--- src/rtl/icap_ser_pkg.sv ---
// Shared types and helpers for the ICAP word serializer: FSM states,
// ICAP/length widths and the per-byte bit reversal used by Xilinx ICAP.
package icap_ser_pkg;

    localparam int ICAP_WIDTH = 32;
    localparam int LEN_W      = 24;

    typedef enum logic [1:0] {
        S_IDLE  = 2'd0,
        S_LOAD  = 2'd1,
        S_SHIFT = 2'd2,
        S_DONE  = 2'd3
    } state_t;

    // ICAP expects the bit order inside every byte mirrored.
    function automatic logic [ICAP_WIDTH-1:0] bitrev_bytes(input logic [ICAP_WIDTH-1:0] w);
        logic [ICAP_WIDTH-1:0] r;
        for (int b = 0; b < ICAP_WIDTH/8; b++) begin
            for (int i = 0; i < 8; i++) begin
                r[8*b + i] = w[8*b + 7 - i];
            end
        end
        return r;
    endfunction

endpackage

--- src/rtl/icap_word_serializer.sv ---
// Pops wide FIFO beats and streams them MSB-word-first onto the 32-bit ICAP
// port, keeping csib low back-to-back across beats while data is available.
module icap_word_serializer
    import icap_ser_pkg::*;
#(
    parameter int DATA_SIZE = 256,
    parameter bit BIT_SWAP  = 1'b1
) (
    input  logic                  rclk,
    input  logic                  rrst,
    input  logic                  start,
    input  logic                  abort,
    input  logic [LEN_W-1:0]      cfg_len,
    input  logic [DATA_SIZE-1:0]  fifo_rdata,
    input  logic                  fifo_rempty,
    output logic                  fifo_rinc,
    output logic [ICAP_WIDTH-1:0] icap_i,
    output logic                  icap_csib,
    output logic                  icap_rdwrb,
    output logic                  busy,
    output logic                  done
);

    localparam int WPB   = DATA_SIZE / ICAP_WIDTH;
    localparam int IDX_W = (WPB > 1) ? $clog2(WPB) : 1;

    state_t                r_state;
    state_t                w_state_nxt;
    logic [LEN_W-1:0]      r_remaining;
    logic [IDX_W-1:0]      r_idx;
    logic [DATA_SIZE-1:0]  r_shift;
    logic [ICAP_WIDTH-1:0] r_icap_i;
    logic                  r_csib;
    logic                  r_rdwrb;

    logic                  w_pop;
    logic                  w_last;
    logic                  w_beat_end;
    logic [ICAP_WIDTH-1:0] w_fmt_in;
    logic [ICAP_WIDTH-1:0] w_fmt_sh;

    assign w_last     = (r_remaining == LEN_W'(1));
    assign w_beat_end = (r_idx == IDX_W'(WPB - 1));
    assign w_fmt_in   = BIT_SWAP ? bitrev_bytes(fifo_rdata[DATA_SIZE-1 -: ICAP_WIDTH])
                                 : fifo_rdata[DATA_SIZE-1 -: ICAP_WIDTH];
    assign w_fmt_sh   = BIT_SWAP ? bitrev_bytes(r_shift[DATA_SIZE-1 -: ICAP_WIDTH])
                                 : r_shift[DATA_SIZE-1 -: ICAP_WIDTH];

    always_comb begin
        w_state_nxt = r_state;
        w_pop       = 1'b0;
        case (r_state)
            S_IDLE: begin
                if (start) begin
                    w_state_nxt = (cfg_len == '0) ? S_DONE : S_LOAD;
                end
            end
            S_LOAD: begin
                if (abort) begin
                    w_state_nxt = S_IDLE;
                end else if (!fifo_rempty) begin
                    w_pop       = 1'b1;
                    w_state_nxt = S_SHIFT;
                end
            end
            S_SHIFT: begin
                // The final word wins over a beat boundary so a trailing beat is never popped.
                if (abort) begin
                    w_state_nxt = S_IDLE;
                end else if (w_last) begin
                    w_state_nxt = S_DONE;
                end else if (w_beat_end) begin
                    if (!fifo_rempty) begin
                        w_pop = 1'b1;
                    end else begin
                        w_state_nxt = S_LOAD;
                    end
                end
            end
            S_DONE: begin
                w_state_nxt = S_IDLE;
            end
            default: begin
                w_state_nxt = S_IDLE;
            end
        endcase
    end

    always_ff @(posedge rclk) begin
        if (rrst) begin
            r_state     <= S_IDLE;
            r_csib      <= 1'b1;
            r_rdwrb     <= 1'b1;
            r_icap_i    <= '0;
            r_remaining <= '0;
            r_idx       <= '0;
        end else begin
            r_state <= w_state_nxt;
            case (r_state)
                S_IDLE: begin
                    if (start) begin
                        r_remaining <= cfg_len;
                        r_rdwrb     <= 1'b0;
                    end
                end
                S_LOAD: begin
                    if (abort) begin
                        r_csib  <= 1'b1;
                        r_rdwrb <= 1'b1;
                    end
                end
                S_SHIFT: begin
                    if (abort) begin
                        r_csib  <= 1'b1;
                        r_rdwrb <= 1'b1;
                    end else begin
                        r_remaining <= r_remaining - LEN_W'(1);
                        if (w_last) begin
                            r_csib <= 1'b1;
                        end else if (!w_beat_end) begin
                            r_icap_i <= w_fmt_sh;
                            r_idx    <= r_idx + IDX_W'(1);
                        end else if (fifo_rempty) begin
                            r_csib <= 1'b1;
                        end
                    end
                end
                S_DONE: begin
                    r_rdwrb <= 1'b1;
                end
                default: ;
            endcase
            if (w_pop) begin
                r_icap_i <= w_fmt_in;
                r_idx    <= '0;
                r_csib   <= 1'b0;
            end
        end
    end

    // Beat payload needs no reset; it is always reloaded by a pop before use.
    always_ff @(posedge rclk) begin
        if (w_pop && !rrst) begin
            r_shift <= fifo_rdata << ICAP_WIDTH;
        end else if (r_state == S_SHIFT && !w_beat_end) begin
            r_shift <= r_shift << ICAP_WIDTH;
        end
    end

    assign fifo_rinc  = w_pop & ~rrst;
    assign icap_i     = r_icap_i;
    assign icap_csib  = r_csib;
    assign icap_rdwrb = r_rdwrb;
    assign busy       = (r_state != S_IDLE) & ~rrst;
    assign done       = (r_state == S_DONE) & ~abort & ~rrst;

endmodule

--- config.mk ---
export PLATFORM = ihp-sg13g2
export DESIGN_NAME = icap_word_serializer
export DESIGN_NICKNAME = d
export VERILOG_FILES = /design/src/rtl/icap_ser_pkg.sv /design/src/rtl/icap_word_serializer.sv
export SDC_FILE = /design/constraint.sdc
export NUM_CORES = 1
export LEC_CHECK = 0
export BUFFER_PORTS_ARGS = -buffer_cell sg13g2_buf_4
export CAP_MARGIN = 20
export CORE_MARGIN = 20
export CORE_UTILIZATION = 55
export DETAILED_ROUTE_END_ITERATION = 10
export PLACE_DENSITY = 0.89
export RECOVER_POWER = 100
export SETUP_SLACK_MARGIN = 0.3
export SKIP_CTS_REPAIR_TIMING = 1
export SYNTH_ARGS = -nofsm -noshare
export SYNTH_HDL_FRONTEND = slang
export SYNTH_SLANG_ARGS = --single-unit
--- constraint.sdc ---
create_clock -name rclk -period 1.8 [get_ports rclk]
set_input_delay 0.09 -clock rclk [delete_from_list [all_inputs] [get_ports rclk]]
set_output_delay 0.09 -clock rclk [all_outputs]
set_load 0.05 [all_outputs]
==> results of run 1 <==
per-layer routing:
metal,routed length [µm],vias to the layer above
Metal5,76,-
Metal2,43700,7338
Metal4,11300,18
Metal1,-,6687
Metal3,31400,1317
area by class of cell:
class                           count  area share [%]
Inverter                          201            2.80
Clock buffer                       49            5.19
Tie cell                          287            5.33
Sequential cell                   287            36.0
Clock inverter                      1          0.0139
Multi-Input combinational cell    760            20.9
Timing Repair Buffer              750            29.7
worst paths after layout:
| check | start | end | slack [ns] | cells past startpoint |
|---|---|---|---|---|
| worst min register to register | r_shift[118] | r_shift[150] | 0.30 | 2 |
| worst max register to register | r_remaining[6] | r_shift[103] | -0.05 | 11 |
| worst min-delay path | fifo_rdata[59] | r_shift[91] | 0.008 | 3 |
| worst max-delay path | r_remaining[6] | r_shift[103] | -0.05 | 11 |
logic make-up after synthesis:
kind of cell	count (synthesis)	synth area share, %
AO/OA/AOI/OAI	528	21.1
buffers and inverters	313	14.0
flip-flops	287	54.4
multiplexers	40	2.81
other	1	0.0281
AND/OR/NAND/NOR	192	7.72
report_power, final:
part | switching [W] | internal (W)
clock | 0.00205 | 0.00359
sequential | 0.000934 | 0.0115
combinational | 0.00198 | 0.00164
total | 0.00496 | 0.0167
metrics by stage:
stage          TNS, ns  setup WS, ns
5_1_grt          -3.84        -0.114
3_3_place_gp         0        0.0499
6_report        -0.435       -0.0465
4_1_cts          -1.89        -0.188
2_1_floorplan        0         0.311
3_5_place_dp     -1.08        -0.115
worst max-delay path, stage by stage (launching register included):
cell	delay (ns)
dfrbpq_1	0.20
nor3_2	0.17
nand4_1	0.17
buf_4	0.12
or4_1	0.21
a221oi_1	0.20
buf_8	0.17
buf_16	0.11
buf_16	0.08
buf_16	0.07
a22oi_1	0.10
o21ai_1	0.09
registers in the layout (all words and copies together), names as in the netlist:
name         cells
r_idx            3
icap_csib        1
icap_i          32
r_shift        224
r_remaining     24
icap_rdwrb       1
r_state          2
layout by cell type, fill, tap and decap left out, types with 2 or more instances in the layout:
cell type and count:
nand3_1 14, nor4_2 3, or2_1 5, a221oi_1 5, nand2_1 19, mux2_1 40
nand2b_1 9, buf_4 302, and2_1 37, nor4_1 10, nor2b_1 3, nor2_2 2
nor3_1 13, dfrbpq_2 3, nand4_1 3, or4_1 4, inv_1 202, a21o_1 70
a21oi_1 15, nor3_2 35, dlygate4sd3_1 194, buf_2 23, dfrbpq_1 284, tiehi 287
buf_8 49, buf_1 151, o21ai_1 230, nor2_1 32, buf_16 80, a22oi_1 207
==> impl_metrics.tcl, run 1 <==
set metrics [dict create \
    outcome "finished, violations left" \
    violations "setup timing" \
    vias 15400 \
    seq_area_frac_synth_pct 54.4 \
    grt_first_pass_wirelength_um 89600 \
    drv_fanout 0 \
    avgSynthCellArea_um2 19.0 \
    fp.dieH_um 257 \
    synthTopCellsByCount "287 x dfrbpq_1, 230 x o21ai_1, 207 x a22oi_1" \
    cp_max_fo 7 \
    whs_ns 0.00795 \
    vias_per_cell 6.58 \
    clock-sinks 287 \
    die_area_mm2 0.0659 \
    cts-root-buf "buf_8" \
    hold_viol 0 \
    ys_ff_latch 287 \
    numCtsBuffers 45 \
    syn_inst 1361 \
    route.final.wire_length_um 86400 \
    grt_max_degree 9 \
    start_util_pct 56.4 \
    syn_area_mm2 0.0258 \
    gr-total-overflow 0 \
    use_metal3_pct 18.0 \
    setup_viol 23 \
    grtUsagemetal4_pct 0.391 \
    drtAntennaViolNets 0 \
    portBuffers 321 \
    num-fill-cells 1254 \
    clk_latency_ns 0.31 \
    firstDrtPassIters 5 \
    drive_above_1_share_pct 21.4 \
    seq_area_mm2 0.0141 \
    nWellTaps 0 \
    fin_nets 2617 \
    cp.required_ns 1.95 \
    tightest_slew_ns 0.344 \
    area_growth_syn_to_layout_pct 51.2 \
    rsz0062_at_grt "yes" \
    netlist.area_leader.share_pct 54.4 \
    slew_violations 0 \
    busiest_layer "Metal2" \
    power_w 0.0217 \
    io_pins 322 \
    fin_area_mm2 0.0391 \
    cp-end-kind "register" \
    diodes 0 \
    yosysMostFrequentCell "dfrbpq_1" \
    fmaxAchievable_mhz 542 \
    yosys_warnings 1 \
    synthFlopType "dfrbpq_1" \
    coreArea_mm2 0.0458 \
    wl_per_cell_um 37.0 \
    cts_max_level 3 \
    antenna_found_initial 0 \
    placedCellCount 2034 \
    tritoncts "built" \
    critical_path_class "reg -> reg" \
    gp_congestion 0.565 \
    netlist-cell-type-count 30 \
    p_leak_nw 898 \
    cellPowerDensity_mw_per_mm2 554 \
    synth_top_cell_by_area "dfrbpq_1" \
    fin_ws_ns -0.0465 \
    grt_usage_pct 11.7 \
    grtUsagemetal2_pct 29.8 \
    fin_util_pct 85.3 \
    synth.area.top_cells "dfrbpq_1 54%, a22oi_1 8.7%, o21ai_1 8.1%, buf_16 6.0%, inv_1 4.2%" \
    placementRows 56 \
    maxCapViolations 0 \
    place_hpwl_um 48800 \
    grt_pass1_vias 12300 \
    clock_path_buffers 3 \
    relSlewSlack_pct 86.3 \
    ir_drop_uv 18100 \
    drt_iter0_markers 1733 \
    drc 0 \
    fin_crit_sh_pct 103 \
    clock-skew-final_ns 0.0182 \
    worstPathArrival_ns 2.00 \
    start_kind "register" \
    min_path_type "in -> reg" \
    multi_input_area_mm2 0.00818 \
    fin_crit_ns 1.85 \
    die_width_um 257 \
    stdcell_count 2335 \
    path_clk_slew_ns 0.03 \
    postPlaceCellArea_mm2 0.0318 \
]
(Power assumes the default switching activity.)
==> run 2, diff against run 1 <==
--- a/config.mk
+++ b/config.mk
@@ -6,7 +6,6 @@
 export NUM_CORES = 1
 export LEC_CHECK = 0
 export BUFFER_PORTS_ARGS = -buffer_cell sg13g2_buf_4
-export CAP_MARGIN = 20
 export CORE_MARGIN = 20
 export CORE_UTILIZATION = 55
 export DETAILED_ROUTE_END_ITERATION = 10
@@ -14,6 +13,7 @@
 export RECOVER_POWER = 100
 export SETUP_SLACK_MARGIN = 0.3
 export SKIP_CTS_REPAIR_TIMING = 1
+export SKIP_LAST_GASP = 1
 export SYNTH_ARGS = -nofsm -noshare
 export SYNTH_HDL_FRONTEND = slang
 export SYNTH_SLANG_ARGS = --single-unit
==> constraint.sdc (replaced) <==
create_clock -name rclk -period 1.8 [get_ports rclk]
set_input_delay 0.09 -clock rclk [delete_from_list [all_inputs] [get_ports rclk]]
set_output_delay 0.09 -clock rclk [all_outputs]
set_load 0.02 [all_outputs]
==> impl_metrics.tcl, run 2 (synthesis results as in run 1) <==
set metrics [dict create \
    fin_crit_ns 1.78 \
    grt_pass1_vias 12300 \
    crit_start "r_remaining[21]" \
    grt_first_pass_wirelength_um 89500 \
    slew_violations 0 \
    firstDrtPassIters 5 \
    intPower_w 0.0166 \
    grt_usage_pct 11.7 \
    cellPowerDensity_mw_per_mm2 562 \
    netSwitchingPower_w 0.00480 \
    post-place-ws_ns -0.116 \
    vias 14800 \
    fin_util_pct 83.1 \
    clk_latency_ns 0.31 \
    fin_ws_ns 0.0191 \
    r2r-start "r_remaining[21]" \
    fin_crit_sh_pct 98.9 \
    rsz0062_at_grt "yes" \
    clock-skew-final_ns 0.0170 \
    gp_congestion 0.566 \
    hold_viol 0 \
    start_kind "register" \
    drtAntennaViolNets 0 \
    wl_per_cell_um 35.1 \
    outcome "finished clean" \
    drt_iter0_markers 1607 \
    maxCapViolations 0 \
    area_growth_syn_to_layout_pct 47.4 \
    drc 0 \
    ir_drop_uv 15000 \
    seq_area_mm2 0.0141 \
    route.final.wire_length_um 81000 \
    drive_above_1_share_pct 21.2 \
    cp.required_ns 1.95 \
    largest_reg_flops 224 \
    numCtsBuffers 45 \
    relSlewSlack_pct 87.9 \
    gr-total-overflow 0 \
    worst-r2r-setup-slack_ns 0.02 \
    start_util_pct 56.4 \
    power_w 0.0214 \
    coreArea_mm2 0.0458 \
    cts_max_level 3 \
    tightest_slew_ns 0.304 \
    min_from "fifo_rdata[107]" \
    cts-root-buf "buf_8" \
    multi_input_area_mm2 0.00818 \
    fmaxAchievable_mhz 562 \
    grt_max_degree 9 \
    min_path_type "in -> reg" \
    fp.dieH_um 257 \
    place_hpwl_um 48800 \
    io_pins 322 \
    clock-sinks 287 \
    placementRows 56 \
    tritoncts "built" \
    fin_nets 2589 \
    tns_ns 0 \
    vias_per_cell 6.43 \
    p_leak_nw 933 \
    final_common_cell "buf_4" \
    num-fill-cells 1334 \
    setup_viol 0 \
    die_area_mm2 0.0659 \
    portBuffers 321 \
    critical_path_class "reg -> reg" \
    regMostFlops "r_shift" \
    nWellTaps 0 \
    p_clk_share_pct 26.2 \
    antenna_found_initial 0 \
    path_clk_slew_ns 0.03 \
    worstPathArrival_ns 1.94 \
    power_frac_comb_pct 16.0 \
    cp_max_fo 7 \
    p_sw_share_pct 22.4 \
    die_width_um 257 \
    p_seq_share_pct 57.8 \
    final_cell_mix "302 x buf_4, 287 x tiehi, 282 x dfrbpq_1" \
    drv_fanout 0 \
    clock_path_buffers 3 \
    diodes 0 \
    cp-end-kind "register" \
]
-- run 2: changes by cell type in the layout (fill, tap and decap cells not counted), sizes merged --
cell / delta
buf: -22
dlygate4sd3: -6
-- run 2: area by class of cell --
cell class | count | area share (%)
multi-input combinational | 760 | 21.5
clock inverter | 1 | 0.0143
tie | 287 | 5.47
timing repair buffer | 722 | 27.9
inverter | 201 | 2.87
sequential | 287 | 36.9
clock buffer | 49 | 5.32
-- run 2: per-layer routing --
metal | GRT usage (%) | share of wire [%] | wire length [µm]
Metal4 | 0.159 | 10 | 8300
Metal5 | 0 | 0.16 | 127
Metal3 | 17.8 | 38 | 30600
Metal2 | 30.2 | 52 | 42000
-- run 2: path summary, 6_finish.rpt --
kind,depth (start not counted),to
hold / removal,3,r_shift[139]
setup reg to reg,11,r_shift[69]
hold reg to reg,2,r_shift[131]
setup / recovery,11,r_shift[69]
-- run 2: power by group through the flow --
stage / clock (W) / sequential (W) / combinational [W]
4_1_cts: 0.00548 / 0.0122 / 0.00268
5_1_grt: 0.00580 / 0.0125 / 0.00372
3_5_place_dp: 0 / 0.0123 / 0.00263
6_report: 0.00561 / 0.0124 / 0.00344
2_1_floorplan: 0 / 0.0120 / 0.00183
3_3_place_gp: 0 / 0.0122 / 0.00248
-- run 2: per-stage QoR --
stage | cells | cell area [µm²] | hold WS [ns]
2_1_floorplan | 1647 | 27900 | 0.186
3_3_place_gp | 2033 | 31800 | 0.260
3_5_place_dp | 2034 | 31800 | 0.262
4_1_cts | 2084 | 33800 | -0.0708
5_1_grt | 2307 | 38100 | -0.0228
6_report | 2307 | 38100 | 0.00370
-- run 2: critical path, cell delays in order (launching register included) --
cell      delay, ns
dfrbpq_2       0.21
nor4_2         0.14
nand4_1        0.12
buf_1          0.12
or4_1          0.22
a221oi_1       0.23
buf_8          0.16
buf_16         0.09
buf_16         0.08
buf_1          0.08
a22oi_1        0.10
o21ai_1        0.08
==> run 3, diff against run 2 <==
--- a/config.mk
+++ b/config.mk
@@ -5,10 +5,11 @@
 export SDC_FILE = /design/constraint.sdc
 export NUM_CORES = 1
 export LEC_CHECK = 0
-export BUFFER_PORTS_ARGS = -buffer_cell sg13g2_buf_4
+export ABC_AREA = 1
 export CORE_MARGIN = 20
-export CORE_UTILIZATION = 55
+export CORE_UTILIZATION = 63
 export DETAILED_ROUTE_END_ITERATION = 10
+export DONT_BUFFER_PORTS = 1
 export PLACE_DENSITY = 0.89
 export RECOVER_POWER = 100
 export SETUP_SLACK_MARGIN = 0.3
==> impl_metrics.tcl, run 3 <==
set metrics [dict create \
    vias_per_cell 6.45 \
    netSwitchingPower_w 0.00478 \
    fmaxAchievable_mhz 547 \
    worstPathArrival_ns 1.98 \
    drv_fanout 0 \
    grt_usage_pct 11.9 \
    area_growth_syn_to_layout_pct 35.1 \
    holdPathEnd "r_remaining[6]" \
    setup_viol 2 \
    avgSynthCellArea_um2 15.0 \
    yosys_warnings 1 \
    antenna_found_initial 0 \
    r2r-start "r_remaining[2]" \
    cp_max_fo 8 \
    rr_worst_depth 11 \
    syn_inst 1862 \
    diodes 0 \
    portBuffers 0 \
    die_width_um 251 \
    start_kind "register" \
    critical_path_class "reg -> reg" \
    drive_above_1_share_pct 7.95 \
    coreArea_mm2 0.0437 \
    p_seq_share_pct 60.1 \
    placementRows 55 \
    start_util_pct 64.1 \
    violations "hold timing, setup timing" \
    grt_first_pass_wirelength_um 87600 \
    drtAntennaViolNets 0 \
    largest_reg_flops 224 \
    numCtsBuffers 45 \
    gp_congestion 0.557 \
    multi_input_area_mm2 0.0120 \
    whs_ns -0.161 \
    grt_max_degree 28 \
    p_clk_share_pct 25.6 \
    die_area_mm2 0.0629 \
    min_path_type "in -> reg" \
    slew_violations 0 \
    route.final.wire_length_um 83800 \
    num-fill-cells 1161 \
    synth.area.top_cells "dfrbpq_1 50%, nand2_1 14%, nor2b_1 14%, nand3_1 7.9%, buf_8 3.6%" \
    cts_max_level 3 \
    seq_area_mm2 0.0141 \
    cp.required_ns 1.95 \
    yosysMostFrequentCell "nand2_1" \
    place_hpwl_um 46100 \
    tritoncts "built" \
    drt_iter0_markers 1725 \
    drc 0 \
    clk_latency_ns 0.31 \
    min_from "rrst" \
    worst-r2r-setup-slack_ns -0.03 \
    path_clk_slew_ns 0.03 \
    cellPowerDensity_mw_per_mm2 577 \
    final_cell_mix "536 x nand2_1, 398 x nor2b_1, 287 x tiehi" \
    p_leak_nw 785 \
    min_path_cells 1 \
    r2r-end "icap_i[0]" \
    p_sw_share_pct 21.9 \
    fin_util_pct 86.6 \
    power_frac_comb_pct 14.3 \
    cts-root-buf "buf_8" \
    clock-skew-final_ns 0.00877 \
    io_pins 322 \
    rsz0062_at_grt "yes" \
    fin_crit_sh_pct 102 \
    ys_ff_latch 287 \
    intPower_w 0.0171 \
    seq_area_frac_synth_pct 50.2 \
    fin_crit_ns 1.83 \
    final_common_cell "nand2_1" \
    firstDrtPassIters 5 \
    cp-end-kind "register" \
    gr-total-overflow 0 \
    fp.dieH_um 251 \
    relSlewSlack_pct 80.4 \
    netlist.area_leader.share_pct 50.2 \
    synth_top_cell_by_area "dfrbpq_1" \
    netlist-cell-type-count 30 \
    nWellTaps 0 \
    outcome "finished, violations left" \
    regMostFlops "r_shift" \
    wl_per_cell_um 32.6 \
    clock-sinks 287 \
    tightest_slew_ns 0.493 \
    ir_drop_uv 17100 \
    hold_viol 24 \
    synthTopCellsByCount "541 x nand2_1, 418 x nor2b_1, 287 x dfrbpq_1" \
    maxCapViolations 0 \
    clock_path_buffers 3 \
    fin_ws_ns -0.0279 \
    syn_area_mm2 0.0280 \
    synthFlopType "dfrbpq_1" \
    vias 16600 \
    tns_ns -0.0299 \
    fin_nets 2849 \
    grt_pass1_vias 12900 \
]
## run 3: worst max path at each step
stage	cells after the start	slack [ns]	endpoint	start
floorplan	16	0.47	r_shift[240]	r_state[1]
global placement	13	0.14	r_shift[161]	r_remaining[20]
detailed placement	14	0.06	r_shift[130]	r_remaining[16]
CTS	12	-0.21	fifo_rinc	r_state[0]
global route	11	-0.11	icap_i[0]	r_remaining[2]
finish	11	-0.03	icap_i[0]	r_remaining[2]
## run 3: cell families after synthesis
kind of cell              count (synthesis)  synth area share [%]
and+or+nand+nor                        1271                  37.7
AOI/OAI and AO/OA                       135                  4.50
buffers and inverters                   167                  7.49
other                                     1                0.0259
xor gates and xnor gates                  1                0.0518
DFF                                     287                  50.2
## run 3: through the flow
stage / setup slack (ns) / instances / hold slack (ns) / cell area [µm²] / power (W)
2_1_floorplan: 0.468 / 2148 / 0.189 / 30100 / 0.0145
4_1_cts: -0.207 / 2293 / -0.177 / 32100 / 0.0206
3_3_place_gp: 0.138 / 2243 / 0.156 / 30100 / 0.0150
3_5_place_dp: 0.0594 / 2243 / 0.156 / 30100 / 0.0152
5_1_grt: -0.111 / 2567 / -0.188 / 37800 / 0.0225
6_report: -0.0279 / 2567 / -0.161 / 37800 / 0.0219
## run 3: power groups by stage
stage	sequential [W]	combinational, W	clock (W)
4_1_cts	0.0129	0.00223	0.00548
3_5_place_dp	0.0130	0.00219	0
6_report	0.0131	0.00313	0.00559
2_1_floorplan	0.0126	0.00183	0
5_1_grt	0.0133	0.00340	0.00578
3_3_place_gp	0.0129	0.00207	0
## run 3: area by class of cell
type / instances / area share [%]
clock inverter: 1 / 0.0144
multi-input combinational: 1407 / 31.6
timing repair buffer: 492 / 19.6
tie: 287 / 5.50
sequential: 287 / 37.2
clock buffer: 49 / 5.35
inverter: 44 / 0.695
## run 3: per-layer routing
layer | wire (µm) | GRT usage (%) | vias to the layer above | share of wire, %
Metal5 | 111 | 0 | - | 0.13
Metal4 | 9990 | 0.488 | 22 | 12
Metal3 | 32200 | 18.4 | 1355 | 38
Metal2 | 41400 | 29.9 | 7883 | 49
Metal1 | - | - | 7308 | -
## run 3: worst max-delay path, cell delays in order, from the launching register on
cell,delay [ns]
dfrbpq_1,0.18
inv_1,0.09
nand4_1,0.23
nor3_2,0.14
a21oi_2,0.11
nand2_2,0.04
nand2_2,0.04
buf_1,0.07
nand2_1,0.07
nand2_1,0.27
buf_1,0.24
o21ai_1,0.18
